<file path="config.mk">
export PLATFORM = ihp-sg13g2
export DESIGN_NAME = ls_port_arbiter_flat
export DESIGN_NICKNAME = d
export VERILOG_FILES = /design/src/rtl/ls_port_arbiter_if.sv /design/src/rtl/ls_port_arbiter.sv /design/src/flat_wrapper.sv
export SDC_FILE = /design/constraint.sdc
export NUM_CORES = 1
export LEC_CHECK = 0
export BUFFER_PORTS_ARGS = -buffer_cell sg13g2_buf_2
export CORE_ASPECT_RATIO = 0.6
export CORE_MARGIN = 30
export CORE_UTILIZATION = 42
export CTS_BUF_LIST = sg13g2_buf_8
export DETAILED_ROUTE_END_ITERATION = 12
export HOLD_SLACK_MARGIN = 0.03
export MAX_ROUTING_LAYER = Metal4
export PLACE_DENSITY = 0.81
export SKIP_CTS_REPAIR_TIMING = 1
export SYNTH_ARGS = -nofsm -noshare
export SYNTH_HDL_FRONTEND = slang
export SYNTH_SLANG_ARGS = --single-unit
</file>
<file path="constraint.sdc">
create_clock -name clock -period 0.85 [get_ports clock]
set_clock_uncertainty 0.05 [all_clocks]
set_input_delay 0.17 -clock clock [delete_from_list [all_inputs] [get_ports clock]]
set_output_delay 0.17 -clock clock [all_outputs]
set_load 0.05 [all_outputs]
</file>
<file path="src/rtl/ls_port_arbiter_if.sv">
// Bus bundle between the local-store arbiter, its two requesters and the local-store macro.
// Signal names follow the arbiter's port list; the master side is the requester/memory environment.
interface ls_port_arbiter_if #(
  parameter int ADDR_W = 15,
  parameter int DATA_W = 128
);
  // Handshakes: dp_req/if_req are held with stable payload until accepted. A dp request is
  // accepted in any cycle where dp_req=1 and dp_stall=0; a fetch when if_gnt=1. rvalid lines are
  // single-cycle pulses with no back-pressure, one cycle after an accepted read.
  logic              dp_req;
  logic              dp_wr_en;
  logic [ADDR_W-1:0] dp_addr;
  logic [DATA_W-1:0] dp_wdata;
  logic              dp_stall;
  logic [DATA_W-1:0] dp_rdata;
  logic              dp_rvalid;
  logic              if_req;
  logic [ADDR_W-1:0] if_addr;
  logic              if_gnt;
  logic [DATA_W-1:0] if_rdata;
  logic              if_rvalid;
  logic              mem_en;
  logic              mem_wr_en;
  logic [ADDR_W-1:0] mem_addr;
  logic [DATA_W-1:0] mem_wdata;
  logic [DATA_W-1:0] mem_rdata;

  modport master (
    output dp_req, dp_wr_en, dp_addr, dp_wdata, if_req, if_addr, mem_rdata,
    input  dp_stall, dp_rdata, dp_rvalid, if_gnt, if_rdata, if_rvalid,
    input  mem_en, mem_wr_en, mem_addr, mem_wdata
  );

  modport slave (
    input  dp_req, dp_wr_en, dp_addr, dp_wdata, if_req, if_addr, mem_rdata,
    output dp_stall, dp_rdata, dp_rvalid, if_gnt, if_rdata, if_rvalid,
    output mem_en, mem_wr_en, mem_addr, mem_wdata
  );
endinterface

</file>
<file path="src/rtl/ls_port_arbiter.sv">
// Local-store arbiter: odd-pipe data port wins by default, fetch is forced after STARVE_MAX
// consecutive denials. Read data returns one cycle after grant, steered by a registered tag.
module ls_port_arbiter #(
  parameter int ADDR_W     = 15,
  parameter int DATA_W     = 128,
  parameter int STARVE_MAX = 4
) (
  input  logic                 clock,
  input  logic                 reset,
  ls_port_arbiter_if.slave     bus,
  output logic                 o_dbg_state,
  output logic [3:0]           o_dbg_starve_cnt
);

  typedef enum logic {
    ST_ARB   = 1'b0,
    ST_FORCE = 1'b1
  } state_e;

  localparam logic [3:0] LP_MAX = 4'(STARVE_MAX);

  state_e            r_state;
  state_e            w_state_nxt;
  logic [3:0]        r_starve_cnt;
  logic [3:0]        w_starve_nxt;
  logic              w_dp_gnt;
  logic              w_if_gnt;
  logic              r_tag_valid;
  logic              r_tag_if;
  logic [DATA_W-1:0] r_dp_rdata;
  logic [DATA_W-1:0] r_if_rdata;
  logic [ADDR_W-1:0] w_sel_addr;
  logic              w_dp_rvalid;
  logic              w_if_rvalid;

  // Grants are masked while reset is low so nothing reaches the store during reset.
  always_comb begin
    w_dp_gnt    = 1'b0;
    w_if_gnt    = 1'b0;
    w_state_nxt = ST_ARB;
    if (reset) begin
      if (r_state == ST_FORCE && bus.if_req) begin
        w_if_gnt = 1'b1;
      end else if (bus.dp_req) begin
        w_dp_gnt = 1'b1;
      end else if (bus.if_req) begin
        w_if_gnt = 1'b1;
      end
      if (r_state == ST_ARB && bus.if_req && !w_if_gnt && r_starve_cnt >= LP_MAX - 4'd1) begin
        w_state_nxt = ST_FORCE;
      end
    end
  end

  always_comb begin
    w_starve_nxt = r_starve_cnt;
    if (!bus.if_req || w_if_gnt) begin
      w_starve_nxt = 4'd0;
    end else if (r_starve_cnt < LP_MAX) begin
      w_starve_nxt = r_starve_cnt + 4'd1;
    end
  end

  always_ff @(posedge clock or negedge reset) begin
    if (!reset) begin
      r_state      <= ST_ARB;
      r_starve_cnt <= 4'd0;
      r_tag_valid  <= 1'b0;
      r_tag_if     <= 1'b0;
      r_dp_rdata   <= '0;
      r_if_rdata   <= '0;
    end else begin
      r_state      <= w_state_nxt;
      r_starve_cnt <= w_starve_nxt;
      r_tag_valid  <= (w_dp_gnt & ~bus.dp_wr_en) | w_if_gnt;
      r_tag_if     <= w_if_gnt;
      if (w_dp_rvalid) r_dp_rdata <= bus.mem_rdata;
      if (w_if_rvalid) r_if_rdata <= bus.mem_rdata;
    end
  end

  assign w_sel_addr    = w_dp_gnt ? bus.dp_addr : (w_if_gnt ? bus.if_addr : '0);
  assign bus.mem_en    = w_dp_gnt | w_if_gnt;
  assign bus.mem_wr_en = w_dp_gnt & bus.dp_wr_en;
  // Low nibble dropped: accesses are always whole quadwords.
  assign bus.mem_addr  = w_sel_addr & {{(ADDR_W-4){1'b1}}, 4'b0000};
  assign bus.mem_wdata = w_dp_gnt ? bus.dp_wdata : '0;

  assign bus.dp_stall  = bus.dp_req & ~w_dp_gnt & reset;
  assign bus.if_gnt    = w_if_gnt;

  assign w_dp_rvalid   = r_tag_valid & ~r_tag_if;
  assign w_if_rvalid   = r_tag_valid & r_tag_if;
  assign bus.dp_rvalid = w_dp_rvalid;
  assign bus.if_rvalid = w_if_rvalid;
  assign bus.dp_rdata  = w_dp_rvalid ? bus.mem_rdata : r_dp_rdata;
  assign bus.if_rdata  = w_if_rvalid ? bus.mem_rdata : r_if_rdata;

  assign o_dbg_state      = r_state;
  assign o_dbg_starve_cnt = r_starve_cnt;

endmodule

</file>
<file path="src/flat_wrapper.sv">
// flat-port wrapper written by rule: the top's interface ports become plain ports
module ls_port_arbiter_flat 
#(
  parameter int ADDR_W     = 15,
  parameter int DATA_W     = 128,
  parameter int STARVE_MAX = 4
)
  (clock, reset, o_dbg_state, o_dbg_starve_cnt, bus_dp_req, bus_dp_wr_en, bus_dp_addr, bus_dp_wdata, bus_if_req, bus_if_addr, bus_mem_rdata, bus_dp_stall, bus_dp_rdata, bus_dp_rvalid, bus_if_gnt, bus_if_rdata, bus_if_rvalid, bus_mem_en, bus_mem_wr_en, bus_mem_addr, bus_mem_wdata);
  ls_port_arbiter_if #(.ADDR_W(ADDR_W), .DATA_W(DATA_W)) bus_i ();
  input  logic clock;
  input  logic reset;
  output logic o_dbg_state;
  output logic [3:0] o_dbg_starve_cnt;
  input wire logic [$bits(bus_i.dp_req)-1:0] bus_dp_req;
  input wire logic [$bits(bus_i.dp_wr_en)-1:0] bus_dp_wr_en;
  input wire logic [$bits(bus_i.dp_addr)-1:0] bus_dp_addr;
  input wire logic [$bits(bus_i.dp_wdata)-1:0] bus_dp_wdata;
  input wire logic [$bits(bus_i.if_req)-1:0] bus_if_req;
  input wire logic [$bits(bus_i.if_addr)-1:0] bus_if_addr;
  input wire logic [$bits(bus_i.mem_rdata)-1:0] bus_mem_rdata;
  output wire logic [$bits(bus_i.dp_stall)-1:0] bus_dp_stall;
  output wire logic [$bits(bus_i.dp_rdata)-1:0] bus_dp_rdata;
  output wire logic [$bits(bus_i.dp_rvalid)-1:0] bus_dp_rvalid;
  output wire logic [$bits(bus_i.if_gnt)-1:0] bus_if_gnt;
  output wire logic [$bits(bus_i.if_rdata)-1:0] bus_if_rdata;
  output wire logic [$bits(bus_i.if_rvalid)-1:0] bus_if_rvalid;
  output wire logic [$bits(bus_i.mem_en)-1:0] bus_mem_en;
  output wire logic [$bits(bus_i.mem_wr_en)-1:0] bus_mem_wr_en;
  output wire logic [$bits(bus_i.mem_addr)-1:0] bus_mem_addr;
  output wire logic [$bits(bus_i.mem_wdata)-1:0] bus_mem_wdata;
  assign bus_i.dp_req = bus_dp_req;
  assign bus_i.dp_wr_en = bus_dp_wr_en;
  assign bus_i.dp_addr = bus_dp_addr;
  assign bus_i.dp_wdata = bus_dp_wdata;
  assign bus_i.if_req = bus_if_req;
  assign bus_i.if_addr = bus_if_addr;
  assign bus_i.mem_rdata = bus_mem_rdata;
  assign bus_dp_stall = bus_i.dp_stall;
  assign bus_dp_rdata = bus_i.dp_rdata;
  assign bus_dp_rvalid = bus_i.dp_rvalid;
  assign bus_if_gnt = bus_i.if_gnt;
  assign bus_if_rdata = bus_i.if_rdata;
  assign bus_if_rvalid = bus_i.if_rvalid;
  assign bus_mem_en = bus_i.mem_en;
  assign bus_mem_wr_en = bus_i.mem_wr_en;
  assign bus_mem_addr = bus_i.mem_addr;
  assign bus_mem_wdata = bus_i.mem_wdata;
  ls_port_arbiter #(.ADDR_W(ADDR_W), .DATA_W(DATA_W), .STARVE_MAX(STARVE_MAX)) u_core (.clock(clock), .reset(reset), .bus(bus_i), .o_dbg_state(o_dbg_state), .o_dbg_starve_cnt(o_dbg_starve_cnt));
endmodule
</file>
* Word level (Yosys, flattened, before mapping)
Cells that the tools add are included.
Operators by class: add/sub/neg operators 1, magnitude comparators 2, mux-type cells 17, bitwise logic cells 12, reductions and logical operators 8
Operator list (number):
- $mux 128 | 3
- $mux 15 | 2
- $mux 1 | 10
- $mux 4 | 2
- $and 1x1->1 | 6
- $add 4x1->4 const B | 1
- $ge 4x2->1 const B | 1
- $logic_and 1x1->1 | 4
- $lt 4x3->1 const B | 1
- $not 1->1 | 4
- $logic_not 1->1 | 2
- $or 1x1->1 | 2
- $reduce_bool 2->1 | 1
- $logic_or 1x1->1 | 1
Word-level totals: flip-flop bits (word level) 263, output and inout bits 410, word-level logic and storage cells 46

* Depth between registers and ports, before layout
Gate-level depths: netlist of the first run.
depth after elaboration 9, gate-level depth with buffers 5, gate-level depth less buffers 3

* Worst setup path after synthesis of the first run
No wires, ideal clock.
path type register to output, start point register u_core.r_state, in the netlist u_core.o_dbg_state, end point output port bus_mem_addr[10], arrival time 987 ps, required time 630 ps, setup slack -357 ps, stages on the path, launching flop included 4, buffers on the path 1, cell sequence dfrbpq_1 -> a21o_1 -> buf_2 -> o21ai_1
On the way: cells in the longest elaborated chain, start to end 6, elaborated cells on any way between the ends 8, those cells by class 7 x mux; 1 x reduce/logical
Ends and longest elaborated chain:
- start: declaration | RTL line ls_port_arbiter.sv:22 | state_e r_state;
- start signal: assignment | RTL line ls_port_arbiter.sv:73 | r_state <= w_state_nxt;
- $logic_and 1x1->1 * | RTL line ls_port_arbiter.sv:42 | if (r_state == ST_FORCE && bus.if_req) begin
- $mux 1 | RTL line ls_port_arbiter.sv:42
- $mux 1 (2 in a row) | RTL line ls_port_arbiter.sv:41 | if (reset) begin
- $mux 15 | RTL line ls_port_arbiter.sv:82 | assign w_sel_addr = w_dp_gnt ? bus.dp_addr : (w_if_gnt ? bus.if_addr : '0);
- $mux 15 * | RTL line ls_port_arbiter.sv:82
- end: declaration | RTL line flat_wrapper.sv:29 | output wire logic [$bits(bus_i.mem_addr)-1:0] bus_mem_addr;
Every way passes the cells marked *; elsewhere a longest branch is shown, timed or not. The select of a mux whose other input is x is not followed.

* Final worst setup path of the first run
start point register u_core.r_tag_valid, end point output port bus_dp_rdata[20]
On the way: cells in the longest elaborated chain, start to end 2
Ends and longest elaborated chain:
- start: declaration | RTL line ls_port_arbiter.sv:28 | logic r_tag_valid;
- start signal: assignment | RTL line ls_port_arbiter.sv:75 | r_tag_valid <= (w_dp_gnt & ~bus.dp_wr_en) | w_if_gnt;
- $and 1x1->1 | RTL line ls_port_arbiter.sv:92 | assign w_dp_rvalid = r_tag_valid & ~r_tag_if;
- $mux 128 | RTL line ls_port_arbiter.sv:96 | assign bus.dp_rdata = w_dp_rvalid ? bus.mem_rdata : r_dp_rdata;
- end: declaration | RTL line flat_wrapper.sv:22 | output wire logic [$bits(bus_i.dp_rdata)-1:0] bus_dp_rdata;
Every way passes these cells.

==> out/metrics.yaml, run 1 <==
floorplanning:
  floorplan.rows: 44
  well_tap_count: 0
  floorplan.die.width_um: 343
  ioPinCount: 701
  die_height_um: 230
  start_util_pct: 42.9
  die-area_um2: 78700
  core_um2: 46900
routing:
  drt_wl_total_um: 103000
  route.detailed.vias_per_inst: 6.53
  detailroute.wirelength.metal3_um: 44600
  first_iter_violations: 925
  via_count: 11600
  wl_metal2_um: 54000
  detail_route.drc_violations: 0
  wl_metal4_um: 3980
  ant_nets: 0
  post_drt_wl_per_cell_um: 57.7
  drt_first_pass_iters: 4
clock_network:
  clock_tree_root_buffer_cell: "sg13g2_buf_8"
  cts.reportedPaths.clkPinSlew_ns: 0.04
  clkLatencyLatePin_ns: 0.28
  cts_inserted_buffers: 42
  clockBufferDepth: 3
  clk_sink_count: 263
  tritoncts: "built"
  htreeDepth: 3
worst_setup_path:
  timing.reg2reg.worst_path_depth: 7
  critical-path-top-delay-family: "buffers and inverters"
  crit_arrival_ns: 1.30
  cp_slowest_stage_delay_ns: 0.20
  timing.critical_path.buf_inv: 4
  r2r_start: "u_core.r_tag_valid"
  critical_path.reg2reg.endpoint: "u_core.r_dp_rdata[92]"
  path_class: "register to output port"
  setup.reg_to_reg.worst_slack_ns: -0.34
  timing.critical_path.slowest_stage_cell: "sg13g2_dfrbpq_2"
  critPathLaunchType: "register"
  cpMostUsedCell: "sg13g2_buf_8"
  worst_setup_path_end_kind: "output port"
  cp.required_ns: 0.63
  critPathLaunch: "u_core.r_tag_valid"
  cp_cell_sequence: "nor2b_2 -> buf_8 -> buf_2 -> buf_8 -> mux2_2 -> buf_4"
  critical_path_peak_fanout: 7
global_route:
  grt_start_max_net_pins: 9
  gr_util_all_layers_pct: 17.1
  grt_pass1_vias: 10900
  antenna_found_initial: 0
  grt_pass1_wl_um: 104000
  global_route_congestion_overflow_total: 0
timing:
  hold_violations: 0
  timing.max_slew.rel_slack_pct: 88.2
  total_setup_violations_reported_at_the_end_of_the_flow: 665
  fmax_ghz: 0.656
  layout_worst_path_cycle_share_pct: 179
  setup_tns_ns: -257.88
  final.setup.worst_slack_ns: -0.675
  max_fanout_violation_count: 0
  grt_setup_unrepaired: "yes"
  final-max-slew-violation-count: 0
  finalWorstPathRequiredPeriod_ns: 1.52
  worst_slew_pin_slew_ns: 0.295
final_layout:
  flow.area_growth_from_synthesis_pct: 94.3
  layout.cells.most_common: "sg13g2_buf_8"
  diodes_inserted: 0
  multi_input_comb_area_um2: 6970
  share_of_post_route_cells_with_drive_strength_above_1_pct: 72.5
  final-seq-area_um2: 12900
  most-common-layout-cells: "sg13g2_buf_8 (463), sg13g2_buf_2 (320), sg13g2_dfrbpq_1 (259)"
  n_fill_cell: 1132
  num-nets-final: 2062
hold_path:
  min_path_cells: 2
  worst_hold_startpoint: "bus_mem_rdata[82]"
  min_path_type: "primary input to register"
  end_of_the_worst_hold_path: "u_core.r_dp_rdata[82]"
logic_synthesis:
  netlist-cell-type-count: 22
  seq_area_frac_synth_pct: 64.0
  predominant_post_synthesis_flop_cell: "sg13g2_dfrbpq_1"
  syn-instance-count: 763
  warnings_synthesis: 1
  synth_area_um2: 20100
  synth.ff_latch_count: 263
  syn-mean-instance-area_um2: 26.4
power:
  power.static_leakage_nw: 1160
  report.power.total_mw: 47.5
  ir_drop_mv: 25.8
  pwr_density_cell_nw_per_um2: 1210
flow_run:
  drv_cap: 0
placed_design:
  hpwlAfterDp_um: 68200
  post-place-ws_ns: -0.398
  gp_congestion: 0.918
  buffer_ports.inserted: 688
status:
  run_status: "finished with violations"
  failed_checks: "negative setup slack"
==> Yosys cell counts, types with 2 or more instances <==
cell type,instances,area share (%)
sg13g2_a21o_1,3,0.19
sg13g2_a21oi_1,3,0.14
sg13g2_and2_1,131,5.9
sg13g2_buf_1,5,0.18
sg13g2_buf_2,6,0.27
sg13g2_buf_4,15,1.1
sg13g2_buf_8,25,2.9
sg13g2_dfrbpq_1,263,64
sg13g2_inv_1,17,0.46
sg13g2_mux2_1,256,23
sg13g2_nand2_1,2,0.072
sg13g2_nand3_1,12,0.54
sg13g2_nor2_1,4,0.14
sg13g2_nor2b_1,2,0.090
sg13g2_o21ai_1,12,0.54
==> area by class of cell <==
class	instances	share of cell area (%)
Clock buffer	49	2.95
Clock inverter	1	0.0139
Inverter	17	0.255
Multi-Input combinational cell	431	17.8
Sequential cell	263	33.0
Tie cell	4	0.0742
Timing Repair Buffer	1012	45.9
==> through the flow <==
stage / hold slack [ns] / area (um2) / std cells / util [%]
floorplan: 0.192 / 21900 / 766 / -
global placement: 0.238 / 29000 / 1645 / 61.7
detailed placement: 0.251 / 29000 / 1645 / 61.7
CTS: 0.0271 / 30100 / 1695 / 64.2
global route: 0.0270 / 39100 / 1777 / 83.3
finish: 0.0530 / 39100 / 1777 / 83.3
==> sequential cells by signal, summed over array words and instances (netlist names) <==
register	count
u_core.r_if_rdata	128
u_core.o_dbg_state	1
u_core.o_dbg_starve_cnt	4
u_core.r_dp_rdata	128
u_core.r_tag_valid	1
u_core.r_tag_if	1
==> worst max-delay path by stage <==
stage	endpoint	slack (ns)	cells past startpoint
6_report	bus_dp_rdata[20]	-0.67	6
5_1_grt	bus_dp_rdata[104]	-0.75	6
4_1_cts	bus_dp_rdata[68]	-0.72	6
3_5_place_dp	bus_dp_rdata[68]	-0.40	6
3_3_place_gp	bus_mem_wdata[108]	-0.38	8
2_1_floorplan	bus_mem_addr[10]	-0.26	3
==> worst register-to-register path, delay by kind of cell, from the launching register on <==
kind / cells / stage delay, ns
muxes: 1 / 0.19
and+or+nand+nor: 1 / 0.18
DFF: 1 / 0.20
buffers and inverters: 5 / 0.47
==> cell families after synthesis <==
logic type	share of synthesized area, %
buf+inv	4.92
xor+xnor	0.0721
simple gates	6.97
mux	23.1
other cells	0.0360
compound gates	0.937
flops	64.0
==> layer usage <==
layer	vias up	share of wire, %	track usage, %
Metal1	4838	-	-
Metal3	558	43	22.6
Metal4	0	3.9	0.0164
Metal5	-	0	-
Metal2	6207	53	27.1
==> where the power goes <==
group,total (mW),internal [mW],switching (mW)
clock network,7.82,4.26,3.57
registers,20.8,20.1,0.742
logic,18.8,9.06,9.76
Note: power is estimated with default switching activity, not from simulation.
==> inputs of run 2 (changes only) <==
--- a/config.mk
+++ b/config.mk
@@ -14,6 +14,7 @@
 export HOLD_SLACK_MARGIN = 0.03
 export MAX_ROUTING_LAYER = Metal4
 export PLACE_DENSITY = 0.81
+export RECOVER_POWER = 100
 export SKIP_CTS_REPAIR_TIMING = 1
 export SYNTH_ARGS = -nofsm -noshare
 export SYNTH_HDL_FRONTEND = slang
==> out/metrics.yaml, run 2 (synthesis gave the netlist of run 1 again) <==
clock_network:
  clockBufferDepth: 3
  clk_sink_count: 263
  clkLatencyLatePin_ns: 0.28
  tritoncts: "built"
  cts.reportedPaths.clkPinSlew_ns: 0.04
  clock_tree_root_buffer_cell: "sg13g2_buf_8"
  cts_inserted_buffers: 42
  htreeDepth: 3
timing:
  layout_worst_path_cycle_share_pct: 179
  final-max-slew-violation-count: 0
  timing.max_slew.rel_slack_pct: 87.5
  worst_slew_pin_slew_ns: 0.313
  finalWorstPathRequiredPeriod_ns: 1.52
  max_fanout_violation_count: 0
  fmax_ghz: 0.659
  total_setup_violations_reported_at_the_end_of_the_flow: 921
  grt_setup_unrepaired: "yes"
  hold_violations: 0
  final.setup.worst_slack_ns: -0.667
worst_setup_path:
  cpMostUsedCell: "sg13g2_buf_8"
  cp_cell_sequence: "nor2b_2 -> buf_8 -> buf_2 -> buf_8 -> mux2_2 -> buf_4"
  worst_setup_path_end_kind: "output port"
  crit_arrival_ns: 1.30
  critPathLaunchType: "register"
  cp.required_ns: 0.63
  timing.critical_path.slowest_stage_cell: "sg13g2_mux2_2"
  path_class: "register to output port"
  cp_slowest_stage_delay_ns: 0.21
  critical-path-top-delay-family: "buffers and inverters"
  timing.critical_path.buf_inv: 4
  critical_path_peak_fanout: 7
floorplanning:
  core_um2: 46900
  ioPinCount: 701
  floorplan.rows: 44
  well_tap_count: 0
  start_util_pct: 42.9
  floorplan.die.width_um: 343
  die_height_um: 230
  die-area_um2: 78700
routing:
  detail_route.drc_violations: 0
  route.detailed.vias_per_inst: 6.51
  ant_nets: 0
  drt_wl_total_um: 103000
  first_iter_violations: 885
  drt_first_pass_iters: 4
  post_drt_wl_per_cell_um: 57.8
  via_count: 11600
placed_design:
  gp_congestion: 0.918
  numPlacedInstances: 1645
  buffer_ports.inserted: 688
  hpwlAfterDp_um: 68200
status:
  run_status: "finished with violations"
  failed_checks: "negative setup slack"
final_layout:
  share_of_post_route_cells_with_drive_strength_above_1_pct: 72.1
  num-nets-final: 2062
  finish.utilization_pct: 83.1
  layout.cells.most_common: "sg13g2_buf_8"
  n_fill_cell: 1144
  flow.area_growth_from_synthesis_pct: 93.8
  layoutNonFillerInstCount: 1777
  diodes_inserted: 0
  most-common-layout-cells: "sg13g2_buf_8 (459), sg13g2_buf_2 (320), sg13g2_dfrbpq_1 (260)"
global_route:
  grt_pass1_vias: 10900
  global_route_congestion_overflow_total: 0
  antenna_found_initial: 0
  gr_util_all_layers_pct: 17.1
  grt_pass1_wl_um: 104000
  grt_start_max_net_pins: 9
hold_path:
  min_path_type: "primary input to register"
flow_run:
  drv_cap: 0
power:
  pwr_density_cell_nw_per_um2: 1220
  power.static_leakage_nw: 1160
  report.power.total_mw: 47.4
  ir_drop_mv: 25.8
## run 2: cell count changes in the layout (fill, tap and decap cells not counted)
cell and change:
sg13g2_buf_1 +5, sg13g2_buf_16 -1, sg13g2_buf_8 -4, sg13g2_dfrbpq_1 +1, sg13g2_dfrbpq_2 -1, sg13g2_inv_2 +1
sg13g2_inv_4 -1
## run 2: worst paths after layout
path	start	endpoint	slack, ns	cells past startpoint
min in group asynchronous	reset	u_core.r_if_rdata[100]	0.48	3
min reg2reg	u_core.o_dbg_starve_cnt[2]	u_core.o_dbg_starve_cnt[2]	0.27	2
max	u_core.r_tag_valid	bus_dp_rdata[20]	-0.67	6
max in group asynchronous	reset	u_core.r_if_rdata[112]	-0.43	6
min	bus_mem_rdata[82]	u_core.r_dp_rdata[82]	0.05	2
max reg2reg	u_core.r_tag_valid	u_core.r_dp_rdata[92]	-0.34	7
## run 2: report_power, final
part           internal, mW  switching, mW
clock                  4.26           3.57
combinational          9.04           9.75
sequential             20.1          0.742
total                  33.4           14.1
## run 2: worst register-to-register path: cells and delay by family, from the launching register on
| family | cells | stage delay (ns) |
|---|---|---|
| and+or+nand+nor | 1 | 0.18 |
| muxes | 1 | 0.19 |
| buffers and inverters | 5 | 0.47 |
| DFF | 1 | 0.19 |
## run 2: layer usage
metal	wire (um)	global-route usage [%]	vias to the layer above
Metal5	0	-	-
Metal4	3770	0.0164	0
Metal3	44700	22.6	513
Metal2	54200	27.1	6218
Metal1	-	-	4839
## run 2: area by class of cell
cell class | instances | area (um2) | share of cell area (%)
timing repair buffer | 1012 | 17900 | 45.8
sequential | 263 | 12900 | 33.0
tie | 4 | 29.0 | 0.0744
clock buffer | 49 | 1160 | 2.96
inverter | 17 | 96.2 | 0.246
multi-input combinational | 431 | 6970 | 17.9
clock inverter | 1 | 5.44 | 0.0140
## run 2: metrics by stage
| step | TNS, ns | instance area (um2) | hold WS, ns | worst slack, ns |
|---|---|---|---|---|
| final | -312.86 | 39000 | 0.0531 | -0.667 |
| after global routing | -360.71 | 39000 | 0.0270 | -0.751 |
| after floorplan | -83.25 | 21900 | 0.192 | -0.263 |
| after CTS | -271.92 | 30100 | 0.0271 | -0.718 |
| after detailed placement | -208.82 | 29000 | 0.251 | -0.398 |
| after global placement | -202.43 | 29000 | 0.238 | -0.378 |
